### config.mk
export PLATFORM = asap7
export DESIGN_NAME = inst_aligner_flat
export DESIGN_NICKNAME = d
export VERILOG_FILES = /design/src/rtl/inst_aligner_if.sv /design/src/rtl/inst_aligner.sv /design/src/flat_wrapper.sv
export SDC_FILE = /design/constraint.sdc
export NUM_CORES = 1
export LEC_CHECK = 0
export BUFFER_PORTS_ARGS = -buffer_cell BUFx2_ASAP7_75t_R
export CAP_MARGIN = 20
export CORE_ASPECT_RATIO = 1.5
export CORE_MARGIN = 3
export CORE_UTILIZATION = 59
export CORNER = BC
export CTS_CLUSTER_SIZE = 40
export DETAILED_ROUTE_END_ITERATION = 10
export GPL_TIMING_DRIVEN = 0
export PLACE_DENSITY_LB_ADDON = 0.3
export SLEW_MARGIN = 5
export SYNTH_ARGS = -nofsm -noshare
export SYNTH_HDL_FRONTEND = slang
export SYNTH_SLANG_ARGS = --single-unit
### constraint.sdc
# times in ps, capacitances in fF
create_clock -name clk_in -period 480 [get_ports clk_in]
set_clock_uncertainty 10 [all_clocks]
set_input_delay 96 -clock clk_in [delete_from_list [all_inputs] [get_ports clk_in]]
set_output_delay 96 -clock clk_in [all_outputs]
set_load 0.5 [all_outputs]
### src/rtl/inst_aligner_if.sv
// Bundle of the aligner's control, fetch and decoder-side handshake signals.
// The master side is the aligner itself; the slave side is the surrounding
// fetch unit / decoder environment.
interface inst_aligner_if;
  logic        rdy_in;
  logic        flush_in;
  logic [31:0] flush_pc;
  logic        req_valid;
  logic [31:0] req_addr;
  logic        resp_valid;
  logic [31:0] resp_addr;
  logic [31:0] resp_data;
  logic        inst_valid;
  logic        inst_ready;
  logic [31:0] inst_out;
  logic [31:0] inst_pc;
  logic        inst_is_c;

  modport master (
    input  rdy_in, flush_in, flush_pc, resp_valid, resp_addr, resp_data, inst_ready,
    output req_valid, req_addr, inst_valid, inst_out, inst_pc, inst_is_c
  );

  modport slave (
    output rdy_in, flush_in, flush_pc, resp_valid, resp_addr, resp_data, inst_ready,
    input  req_valid, req_addr, inst_valid, inst_out, inst_pc, inst_is_c
  );
endinterface

### src/rtl/inst_aligner.sv
// Fetch-side realignment buffer: splits word-aligned fetch responses into
// halfwords, finds RVC / 32-bit boundaries (including word-straddling 32-bit
// instructions) and hands one instruction per handshake to the decoder.
// Stale responses after a redirect are dropped by address match.
module inst_aligner #(
  parameter int unsigned BUF_HW   = 4,
  parameter logic [31:0] RESET_PC = 32'h0000_0000
) (
  input logic             clk_in,
  input logic             rst_in,
  inst_aligner_if.master  bus
);

  localparam int unsigned PW = $clog2(BUF_HW);
  localparam logic [PW-1:0] IDX_ONE  = PW'(1);
  localparam logic [PW:0]   CNT_ZERO = (PW+1)'(0);
  localparam logic [PW:0]   CNT_ONE  = (PW+1)'(1);
  localparam logic [PW:0]   CNT_TWO  = (PW+1)'(2);
  // A push adds at most two halfwords, so accept only with two free slots.
  localparam logic [PW:0]   CNT_ROOM = (PW+1)'(BUF_HW - 2);

  logic [15:0]   hw_buf_q [BUF_HW];
  logic [PW-1:0] head_q;
  logic [PW:0]   count_q;
  logic [31:0]   head_pc_q;
  logic [31:0]   expect_addr_q;
  logic          drop_lo_q;

  logic [15:0]   hw0_s;
  logic [15:0]   hw1_s;
  logic          is32_s;
  logic          active_s;
  logic          room_s;
  logic          inst_valid_s;
  logic          accept_s;
  logic          pop_s;
  logic [PW:0]   push_n_s;
  logic [PW:0]   pop_n_s;
  logic [PW-1:0] tail_s;
  logic [PW-1:0] tail1_s;

  // Decode the head of the buffer and the push/pop decisions for this cycle.
  always_comb begin
    hw0_s        = hw_buf_q[head_q];
    hw1_s        = hw_buf_q[head_q + IDX_ONE];
    is32_s       = (hw0_s[1:0] == 2'b11);
    active_s     = rst_in & bus.rdy_in & ~bus.flush_in;
    room_s       = (count_q <= CNT_ROOM);
    inst_valid_s = active_s & (is32_s ? (count_q >= CNT_TWO) : (count_q >= CNT_ONE));
    // Acceptance uses the pre-pop count so push and pop may share a cycle.
    accept_s     = active_s & bus.resp_valid & (bus.resp_addr == expect_addr_q) & room_s;
    pop_s        = inst_valid_s & bus.inst_ready;
    pop_n_s      = pop_s ? (is32_s ? CNT_TWO : CNT_ONE) : CNT_ZERO;
    push_n_s     = accept_s ? (drop_lo_q ? CNT_ONE : CNT_TWO) : CNT_ZERO;
    tail_s       = head_q + count_q[PW-1:0];
    tail1_s      = tail_s + IDX_ONE;
  end

  // Drive the interface outputs; everything reads zero while in reset.
  always_comb begin
    bus.req_valid  = active_s & room_s;
    bus.req_addr   = rst_in ? expect_addr_q : 32'h0000_0000;
    bus.inst_valid = inst_valid_s;
    if (inst_valid_s) begin
      bus.inst_out  = is32_s ? {hw1_s, hw0_s} : {16'h0000, hw0_s};
      bus.inst_pc   = head_pc_q;
      bus.inst_is_c = ~is32_s;
    end else begin
      bus.inst_out  = 32'h0000_0000;
      bus.inst_pc   = 32'h0000_0000;
      bus.inst_is_c = 1'b0;
    end
  end

  // Buffer, pointers and fetch address; flush wins over push/pop, rdy_in low freezes all.
  always_ff @(posedge clk_in or negedge rst_in) begin
    if (!rst_in) begin
      for (int i = 0; i < BUF_HW; i++) begin
        hw_buf_q[i] <= 16'h0000;
      end
      head_q        <= {PW{1'b0}};
      count_q       <= CNT_ZERO;
      head_pc_q     <= RESET_PC;
      expect_addr_q <= {RESET_PC[31:2], 2'b00};
      drop_lo_q     <= RESET_PC[1];
    end else if (bus.rdy_in && bus.flush_in) begin
      head_q        <= {PW{1'b0}};
      count_q       <= CNT_ZERO;
      head_pc_q     <= bus.flush_pc;
      expect_addr_q <= {bus.flush_pc[31:2], 2'b00};
      drop_lo_q     <= bus.flush_pc[1];
    end else begin
      if (accept_s) begin
        // A redirect into the upper half of a word skips the lower halfword once.
        if (drop_lo_q) begin
          hw_buf_q[tail_s] <= bus.resp_data[31:16];
        end else begin
          hw_buf_q[tail_s]  <= bus.resp_data[15:0];
          hw_buf_q[tail1_s] <= bus.resp_data[31:16];
        end
        drop_lo_q     <= 1'b0;
        expect_addr_q <= expect_addr_q + 32'd4;
      end
      if (pop_s) begin
        head_q    <= head_q + pop_n_s[PW-1:0];
        head_pc_q <= head_pc_q + (is32_s ? 32'd4 : 32'd2);
      end
      count_q <= count_q + push_n_s - pop_n_s;
    end
  end

endmodule
### src/flat_wrapper.sv
// flat-port wrapper written by rule: the top's interface ports become plain ports
module inst_aligner_flat 
#(
  parameter int unsigned BUF_HW   = 4,
  parameter logic [31:0] RESET_PC = 32'h0000_0000
)
  (clk_in, rst_in, bus_rdy_in, bus_flush_in, bus_flush_pc, bus_resp_valid, bus_resp_addr, bus_resp_data, bus_inst_ready, bus_req_valid, bus_req_addr, bus_inst_valid, bus_inst_out, bus_inst_pc, bus_inst_is_c);
  inst_aligner_if bus_i ();
  input logic clk_in;
  input logic rst_in;
  input wire logic [$bits(bus_i.rdy_in)-1:0] bus_rdy_in;
  input wire logic [$bits(bus_i.flush_in)-1:0] bus_flush_in;
  input wire logic [$bits(bus_i.flush_pc)-1:0] bus_flush_pc;
  input wire logic [$bits(bus_i.resp_valid)-1:0] bus_resp_valid;
  input wire logic [$bits(bus_i.resp_addr)-1:0] bus_resp_addr;
  input wire logic [$bits(bus_i.resp_data)-1:0] bus_resp_data;
  input wire logic [$bits(bus_i.inst_ready)-1:0] bus_inst_ready;
  output wire logic [$bits(bus_i.req_valid)-1:0] bus_req_valid;
  output wire logic [$bits(bus_i.req_addr)-1:0] bus_req_addr;
  output wire logic [$bits(bus_i.inst_valid)-1:0] bus_inst_valid;
  output wire logic [$bits(bus_i.inst_out)-1:0] bus_inst_out;
  output wire logic [$bits(bus_i.inst_pc)-1:0] bus_inst_pc;
  output wire logic [$bits(bus_i.inst_is_c)-1:0] bus_inst_is_c;
  assign bus_i.rdy_in = bus_rdy_in;
  assign bus_i.flush_in = bus_flush_in;
  assign bus_i.flush_pc = bus_flush_pc;
  assign bus_i.resp_valid = bus_resp_valid;
  assign bus_i.resp_addr = bus_resp_addr;
  assign bus_i.resp_data = bus_resp_data;
  assign bus_i.inst_ready = bus_inst_ready;
  assign bus_req_valid = bus_i.req_valid;
  assign bus_req_addr = bus_i.req_addr;
  assign bus_inst_valid = bus_i.inst_valid;
  assign bus_inst_out = bus_i.inst_out;
  assign bus_inst_pc = bus_i.inst_pc;
  assign bus_inst_is_c = bus_i.inst_is_c;
  inst_aligner #(.BUF_HW(BUF_HW), .RESET_PC(RESET_PC)) u_core (.clk_in(clk_in), .rst_in(rst_in), .bus(bus_i));
endmodule
### Word level (Yosys, flattened, before mapping)

Index checks and enable logic that the tools add are counted.

* flip-flop bits (word level): 134
* output and inout bits: 99
* logic and storage cells: 83

* add/sub/neg operators: 8
* order comparisons: 9
* equality and inequality tests: 2
* mux-type cells: 34
* bitwise gates (word level): 15
* reduce and logical (&&, ||, !) cells: 6

Operators with widths (count)
* $mux 32: 8
* $bwmux 64: 3
* $mux 16: 6
* $bmux 16 s2: 2
* $demux 16 s2: 2
* $mux 64: 1
* $add 32x3->32 const B: 1
* $add 32x32->32: 1
* $eq 32x32->1: 1
* $ge 3x3->1 const B: 4
* $mux 3: 4
* $not 2->3: 4
* $and 1x1->1: 8
* $mux 2: 4
* $lt 3x1->1 const B: 2
* $add 2x1->2 const B: 2
* $add 2x2->2: 2
* $mux 1: 4
* $reduce_bool 2->1: 2
* $add 3x3->3: 1
* $ge 3x1->1 const B: 1
* $ge 3x2->1 const B: 1
* $le 3x2->1 const B: 1
* $logic_and 1x1->1: 3
* other kinds (4): 6

### Logic depth before layout (Yosys ltp)

Gate-level depths: netlist (run 1).

* depth after elaboration: 12
* gate-level depth with buffers: 12

### Worst setup path after synthesis (run 1)

OpenSTA, ideal clock, no wires.

* path type: input -> register
* start point: input port bus_resp_addr[18]
* end point: register u_core.count_q[2]
* setup time: 14.6 ps
* arrival: 362.5 ps
* slack: 92.9 ps
* cell stages on the path: 11
* buffers on the path: 0
* path through: XOR2x2 > AND4x1 > AND5x1 > AND4x1 > AND2x2 > NAND2x1 > FAx1 > INVx1 > AO21x1 > XNOR2x2 > AND2x2

* longest elaborated chain between the ends: 7

RTL lines
* from (decl): RTL line flat_wrapper.sv:15 `input wire logic [$bits(bus_i.resp_addr)-1:0] bus_resp_addr;`
* $eq 32x32->1: RTL line inst_aligner.sv:51 `accept_s = active_s & bus.resp_valid & (bus.resp_addr == expect_addr_q) & room_s;`
* $and 1x1->1 (2 in series): RTL line inst_aligner.sv:51
* $mux 3: RTL line inst_aligner.sv:54 `push_n_s = accept_s ? (drop_lo_q ? CNT_ONE : CNT_TWO) : CNT_ZERO;`
* $add 3x3->3: RTL line inst_aligner.sv:108 `count_q <= count_q + push_n_s - pop_n_s;`
* $sub 3x3->3: RTL line inst_aligner.sv:108
* $mux 3: RTL line inst_aligner.sv:86 `end else if (bus.rdy_in && bus.flush_in) begin`
* to (signal assigned): RTL line inst_aligner.sv:108
* to (decl): RTL line inst_aligner.sv:24 `logic [PW:0] count_q;`

No other way between the ends.
A chain may end at the register's enable or synchronous reset.

### Worst setup path after layout (run 1)

* start point: register u_core.head_q[0]
* end point: output port bus_inst_out[8]

* longest elaborated chain between the ends: 8
* elaborated cells between the ends (all ways): 9
* those cells by class: eq/ne (1); mux (6); bitwise (2)

RTL lines
* from (decl): RTL line inst_aligner.sv:23 `logic [PW-1:0] head_q;`
* from (signal assigned): RTL line inst_aligner.sv:81 `head_q <= {PW{1'b0}};`
* from (signal assigned): RTL line inst_aligner.sv:87 `head_q <= {PW{1'b0}};`
* from (signal assigned): RTL line inst_aligner.sv:105 `head_q <= head_q + pop_n_s[PW-1:0];`
* $not 2->3 (implied by the code) (*): RTL line inst_aligner.sv:44 `hw0_s = hw_buf_q[head_q];`
* $bmux 16 s2 (*): RTL line inst_aligner.sv:44
* $mux 16 (implied by the code) (*) (2 in series): RTL line inst_aligner.sv:44
* $eq 2x2->1: RTL line inst_aligner.sv:46 `is32_s = (hw0_s[1:0] == 2'b11);`
* $mux 1: RTL line inst_aligner.sv:49 `inst_valid_s = active_s & (is32_s ? (count_q >= CNT_TWO) : (count_q >= CNT_ONE));`
* $and 1x1->1: RTL line inst_aligner.sv:49
* $mux 32 (*): RTL line inst_aligner.sv:64 `if (inst_valid_s) begin`
* to (decl): RTL line flat_wrapper.sv:21 `output wire logic [$bits(bus_i.inst_out)-1:0] bus_inst_out;`

Every way passes the cells marked *; elsewhere a longest branch is shown, timed or not. The select of a mux whose other input is x is not followed.

==> results of run 1 <==
## state kept, by name (all words and copies together), names as in the netlist
signal,cells
u_core.hw_buf_q,64
u_core.expect_addr_q,30
u_core.head_q,2
u_core.drop_lo_q,1
u_core.count_q,3
u_core.head_pc_q,32
## per-layer routing
metal  vias up  GRT usage  part of all wire
M5           6     0.0421             0.057
M6           0          0           0.00095
M3        1484      0.277              0.54
M4         269     0.0536              0.15
M1        5116          -                 -
M2        7727      0.195              0.25
M7           -          0                 0
## power breakdown
group	switching, W	internal, W
registers	0.0000442	0.000381
clock network	0.000182	0.000275
logic	0.000323	0.000299
## metrics by stage
stage               hold WS (ps)  TNS, ps   util
CTS                         27.9        0  0.715
detailed placement          29.6        0  0.695
global route                23.1        0  0.715
finish                      28.7        0  0.715
global placement            29.4   -11798  0.692
floorplan                   28.0        0      -
## cells in the final DEF, fill, tap and decap left out, drive strengths merged, types with 11 or more instances in the layout
cell type / instances
AND3: 68
OR3: 39
AND4: 11
AO21: 127
XNOR2: 21
TIEHI: 132
OR2: 15
AOI21: 107
OA21: 58
DFFASRHQN: 132
OR4: 27
AO32: 18
XOR2: 27
AO22: 17
OA211: 71
NOR2: 44
NAND2: 93
BUF: 338
INV: 103
AO221: 57
AND2: 51
## worst max-delay path: cells and delay by family, from the launching register on
family / cells / cell delay, ps
compound gates: 4 / 100
simple gates: 1 / 20
flops: 1 / 43
buf+inv: 6 / 127
## worst paths after layout
path                                     startpoint                  endpoint  slack [ps]  cells past startpoint
min                                          rst_in  u_core.expect_addr_q[27]          29                      1
min reg2reg                     u_core.hw_buf_q[21]       u_core.hw_buf_q[21]          30                      1
max reg2reg                u_core.expect_addr_q[24]         u_core.count_q[2]          89                     11
min in group clk_in             u_core.hw_buf_q[21]       u_core.hw_buf_q[21]          30                      1
max in group asynchronous                    rst_in       u_core.hw_buf_q[36]         351                      2
max                                u_core.head_q[0]           bus_inst_out[8]          16                     11
## logic make-up (layout without fill, tap and decap cells)
group           Yosys count  after routing  synth area share
simple gates            374            374             0.214
buf+inv                 209            441            0.0810
xor+xnor                 48             48            0.0480
fa+ha+maj                 1              1           0.00126
compound gates          488            488             0.345
other cells               2            134          0.000542
flops                   132            132             0.310
## final cells by class
| cell class | count | area [um2] | share of cell area |
|---|---|---|---|
| buffer | 115 | 8.94 | 0.0466 |
| clock buffer | 23 | 4.55 | 0.0237 |
| clock inverter | 9 | 0.787 | 0.00410 |
| inverter | 94 | 4.14 | 0.0216 |
| multi-input combinational | 911 | 98.3 | 0.512 |
| sequential | 132 | 50.0 | 0.261 |
| tap | 148 | 4.32 | 0.0225 |
| tie | 134 | 5.86 | 0.0305 |
| timing repair buffer | 200 | 15.1 | 0.0786 |
==> run_results.csv, run 1 <==
group,metric,value,unit
final_layout,antenna_cells_inserted,0,
detailed_routing,drcViolationCount,0,
flow_run,cap_violations,0,
power,power_leakage,113,nW
placement,dpl_worst_slack,13.6,ps
critical_path,crit_path_cell_trace,"BUFx2, INVx2, AO211x2, AO22x1, BUFx3, AO21x2, NAND2x1, INVx2, BUFx3, OA21x2, BUFx2",
detailed_routing,dr_wl_m3,2840,um
final_layout,final_net_count,1708,
critical_path,worst-endpoint-required,374,ps
detailed_routing,m2Wirelength,1340,um
die,floorplan.die.width,19.5,um
sta,final.period_utilization,0.968,
critical_path,critical_path_arrival,358,ps
critical_path,crit_path_max_incr_delay,43,ps
placement,dpl.hpwl,4420,um
status,status,"finished, final reports clean",
placement,placed_cells,1734,
yosys,ys_seq_area_frac,0.310,
global_routing,grt_start_max_net_pins,58,
sta,finalHoldViolations,0,
final_layout,drive_above_1_share,0.373,
clock_tree,postCtsSetupRepairBufs,0,
clock_tree,number_of_h_tree_levels,4,
yosys,netlist_top_cells_count,"132 x DFFASRHQNx1_ASAP7_75t_R, 124 x AO21x1_ASAP7_75t_R, 107 x AOI21x1_ASAP7_75t_R, 95 x BUFx2_ASAP7_75t_R, 93 x NAND2x1_ASAP7_75t_R",
yosys,synthArstFlopShare,1.00,
detailed_routing,detail_route.wl_per_cell,2.98,um
clock_tree,path_clk_slew,12,ps
global_routing,global_route.usage.total,0.118,
clock_tree,ctsLongestPathBuffers,2,
clock_tree,cts_inserted_buffers,17,
clock_tree,tritoncts_num_sinks,132,
yosys,postSynth.topFlopCell,"DFFASRHQNx1_ASAP7_75t_R",
yosys,synth.ff_latch_count,132,
sta,setup_repair_after_global_routing_missed_its_margin,"no",
detailed_routing,via_per_inst,8.27,
global_routing,first_pass_grt_wire_length,7570,um
clock_tree,cts.repair.resized,0,
detailed_routing,dr.pass1.iters,5,
die,placementRows,74,
sta,max-slew-margin-rel,0.663,
die,chipHeight,26.3,um
sta,report.final.slew_viol_count,0,
clock_tree,clkLatencyLatePin,64,ps
critical_path,cp_slowest_cell,"DFFASRHQNx1_ASAP7_75t_R",
critical_path,critical_path_peak_fanout,10,
sta,setup_violations,0,
sta,minimum_period_implied_by_the_final_worst_setup_slack,464,ps
yosys,syn_area,161,um2
global_routing,number_of_global_route_vias_before_repair,13000,
detailed_routing,routed_wirelength,5270,um
clock_tree,cts_tree,"done",
clock_tree,cts_hold_buffers,0,
yosys,postSynthAreaPerCell,0.129,um2
final_layout,fillCellCount,1444,
sta,final_critical_path_setup_slack,15.5,ps
final_layout,final_cells,1766,
sta,maximum_clock_rate,2150,MHz
worst_hold_path,timing.hold.worst.class,"in2async",
global_routing,globalRouteOverflowTotal,0,
critical_path,timing.critical_path.from_type,"flip-flop",
yosys,yosys.area.top_type_share,0.310,
die,die_area,512,um2
yosys,synth_area_leaders,"DFFASRHQNx1_ASAP7_75t_R 31%, AOI21x1_ASAP7_75t_R 7.7%, AO21x1_ASAP7_75t_R 6.7%",
critical_path,critPathCaptureType,"output pin",
sta,transition_time_of_the_tightest_slew_check_pin,108,ps
yosys,post_synthesis_cells,1254,
yosys,yosys.area.top_type,"DFFASRHQNx1_ASAP7_75t_R",
power,p_total,0.00150,W
critical_path,setup.worst_path.class,"reg2out",
power,power_density,7840,nW/um2
final_layout,synthToLayoutAreaGrowth,18.9,%
detailed_routing,routed-wl-m4,783,um
final_layout,stdcell_area,192,um2
die,io_pins,201,
yosys,synth.most_common_cell,"DFFASRHQNx1_ASAP7_75t_R",
detailed_routing,postRouteAntennaNets,0,
power,power.ir.vdd_worst,0.00336,V
detailed_routing,dr_total_vias,14600,
die,placeableCoreArea,269,um2
placement,finalWeightedCongestion,0.708,
placement,postPlaceCellArea,187,um2
clock_tree,cts.root.buffer_cell,"BUFx4_ASAP7_75t_R",
die,floorplan.initialDensity,0.601,
detailed_routing,dr.first_iter.drc_count,598,
yosys,synth-warning-count,1,
placement,buffer_ports.inserted,198,
yosys,synth.lib_cells_used.distinct,43,
No activity file was read; power rests on OpenSTA's default activity.
==> inputs of run 2 (changes only) <==
--- a/config.mk
+++ b/config.mk
@@ -11,6 +11,7 @@
 export CORE_MARGIN = 3
 export CORE_UTILIZATION = 59
 export CORNER = BC
+export CTS_BUF_LIST = BUFx16f_ASAP7_75t_R
 export CTS_CLUSTER_SIZE = 40
 export DETAILED_ROUTE_END_ITERATION = 10
 export GPL_TIMING_DRIVEN = 0
==> run_results.csv, run 2 (synthesized netlist as in run 1, its figures left out) <==
group,metric,value,unit
clock_tree,cts_inserted_buffers,17,
critical_path,crit_path_max_incr_delay,35,ps
clock_tree,clkLatencyLatePin,50,ps
critical_path,timing.critical_path.from_type,"primary input",
detailed_routing,postRouteAntennaNets,0,
sta,final.period_utilization,0.944,
critical_path,regToRegSetupSlack,90,ps
placement,buffer_ports.inserted,198,
placement,dpl.hpwl,4420,um
critical_path,crit_path_cell_trace,"BUFx3, BUFx16f, NAND2x1, NOR2x1, NAND2x1, INVx2, BUFx3, OA21x2, BUFx2",
detailed_routing,detail_route.wl_per_cell,2.98,um
critical_path,worst-endpoint-required,374,ps
global_routing,number_of_global_route_vias_before_repair,13000,
clock_tree,ctsLongestPathBuffers,2,
critical_path,rr_worst_depth,11,
detailed_routing,dr.first_iter.drc_count,602,
die,chipHeight,26.3,um
sta,max-slew-margin-rel,0.694,
clock_tree,cts_tree,"done",
detailed_routing,drcViolationCount,0,
critical_path,setup.worst_path.class,"in2out",
final_layout,layout_top_registers,"u_core.hw_buf_q (64), u_core.head_pc_q (32), u_core.expect_addr_q (30)",
clock_tree,path_clk_slew,9,ps
status,status,"finished, final reports clean",
sta,report.final.slew_viol_count,0,
power,power_leakage,115,nW
power,power.ir.vdd_worst,0.00412,V
clock_tree,cts_hold_buffers,0,
global_routing,first_pass_grt_wire_length,7570,um
final_layout,mostFrequentLayoutCell,"BUFx2_ASAP7_75t_R",
clock_tree,cts.root.buffer_cell,"BUFx16f_ASAP7_75t_R",
critical_path,worstPathBufferInverterCount,5,
sta,transition_time_of_the_tightest_slew_check_pin,98.1,ps
clock_tree,tritoncts_num_sinks,132,
placement,finalWeightedCongestion,0.708,
clock_tree,number_of_h_tree_levels,4,
final_layout,drive_above_1_share,0.372,
final_layout,antenna_cells_inserted,0,
worst_hold_path,worst_hold_endpoint,"u_core.hw_buf_q[21]",
global_routing,global_route.usage.total,0.118,
sta,finalHoldViolations,0,
placement,dpl_worst_slack,13.6,ps
sta,final_critical_path_setup_slack,26.9,ps
sta,setup_violations,0,
detailed_routing,routed_wirelength,5260,um
clock_tree,postCtsSetupRepairBufs,0,
worst_hold_path,hold_depth,1,
sta,fin_tns_setup,0,ps
clock_tree,cts.repair.resized,0,
final_layout,largest_reg_flops,64,
critical_path,regToRegEndpoint,"u_core.count_q[2]",
global_routing,globalRouteOverflowTotal,0,
flow_run,cap_violations,0,
worst_hold_path,start_point_of_the_worst_hold_path,"u_core.hw_buf_q[21]",
sta,setup_repair_after_global_routing_missed_its_margin,"no",
die,die_area,512,um2
die,placeableCoreArea,269,um2
die,floorplan.die.width,19.5,um
die,placementRows,74,
power,power_density,8250,nW/um2
final_layout,top_reg_by_flops,"u_core.hw_buf_q",
critical_path,critical_path_arrival,347,ps
worst_hold_path,timing.hold.worst.class,"reg2reg",
detailed_routing,via_per_inst,8.22,
die,floorplan.initialDensity,0.601,
critical_path,critical-path-top-delay-family,"buffers and inverters",
sta,maximum_clock_rate,2210,MHz
sta,minimum_period_implied_by_the_final_worst_setup_slack,453,ps
critical_path,critical_path_peak_fanout,56,
final_layout,synthToLayoutAreaGrowth,19.7,%
final_layout,final_net_count,1708,
critical_path,critPathCaptureType,"output pin",
critical_path,cp_slowest_cell,"NAND2x1_ASAP7_75t_R",
detailed_routing,dr_total_vias,14500,
die,io_pins,201,
critical_path,worstReg2RegStart,"u_core.expect_addr_q[24]",
final_layout,final_cell_mix,"292 x BUFx2_ASAP7_75t_R, 132 x DFFASRHQNx1_ASAP7_75t_R, 132 x TIEHIx1_ASAP7_75t_R, 124 x AO21x1_ASAP7_75t_R, 107 x AOI21x1_ASAP7_75t_R",
detailed_routing,dr.pass1.iters,5,
global_routing,grt_start_max_net_pins,58,
-- run 2: worst max-delay path by stage --
stage | from | cells past startpoint | endpoint
after floorplan | bus_resp_addr[18] | 11 | u_core.count_q[2]
after global placement | rst_in | 12 | u_core.count_q[2]
after detailed placement | rst_in | 13 | u_core.count_q[2]
after CTS | u_core.head_q[0] | 11 | bus_inst_out[13]
after global routing | u_core.head_q[0] | 11 | bus_inst_out[7]
final | rst_in | 9 | bus_inst_out[13]
-- run 2: layout make-up --
type,instances,area [um2]
Tap cell,148,4.32
Buffer,115,8.94
Tie cell,134,5.86
Sequential cell,132,50.0
Timing Repair Buffer,200,15.1
Fill cell,1448,75.4
Multi-Input combinational cell,911,98.3
Inverter,94,4.14
Clock inverter,15,1.12
Clock buffer,17,5.45
-- run 2: stage by stage --
stage                      util  instance area (um2)  power [W]  hold slack, ps  std cells
after global routing      0.719                  193    0.00163            30.2       1766
final                     0.719                  193    0.00159            29.5       1766
after detailed placement  0.695                  187    0.00104            29.6       1734
after floorplan               -                  167   0.000906            28.0       1386
after CTS                 0.719                  193    0.00159            29.8       1766
after global placement    0.692                  186    0.00104            29.4       1732
-- run 2: report_power, final --
part,switching (W),internal [W]
combinational,0.000323,0.000299
clock,0.000208,0.000337
sequential,0.0000441,0.000383
total,0.000575,0.00102
-- run 2: metal layers --
layer | vias up | GRT usage | wire length (um)
M7 | - | 0 | 0
M6 | 0 | 0 | 3
M5 | 2 | 0.0411 | 313
M4 | 279 | 0.0500 | 761
M3 | 1445 | 0.279 | 2840
M2 | 7673 | 0.199 | 1340
M1 | 5116 | - | -
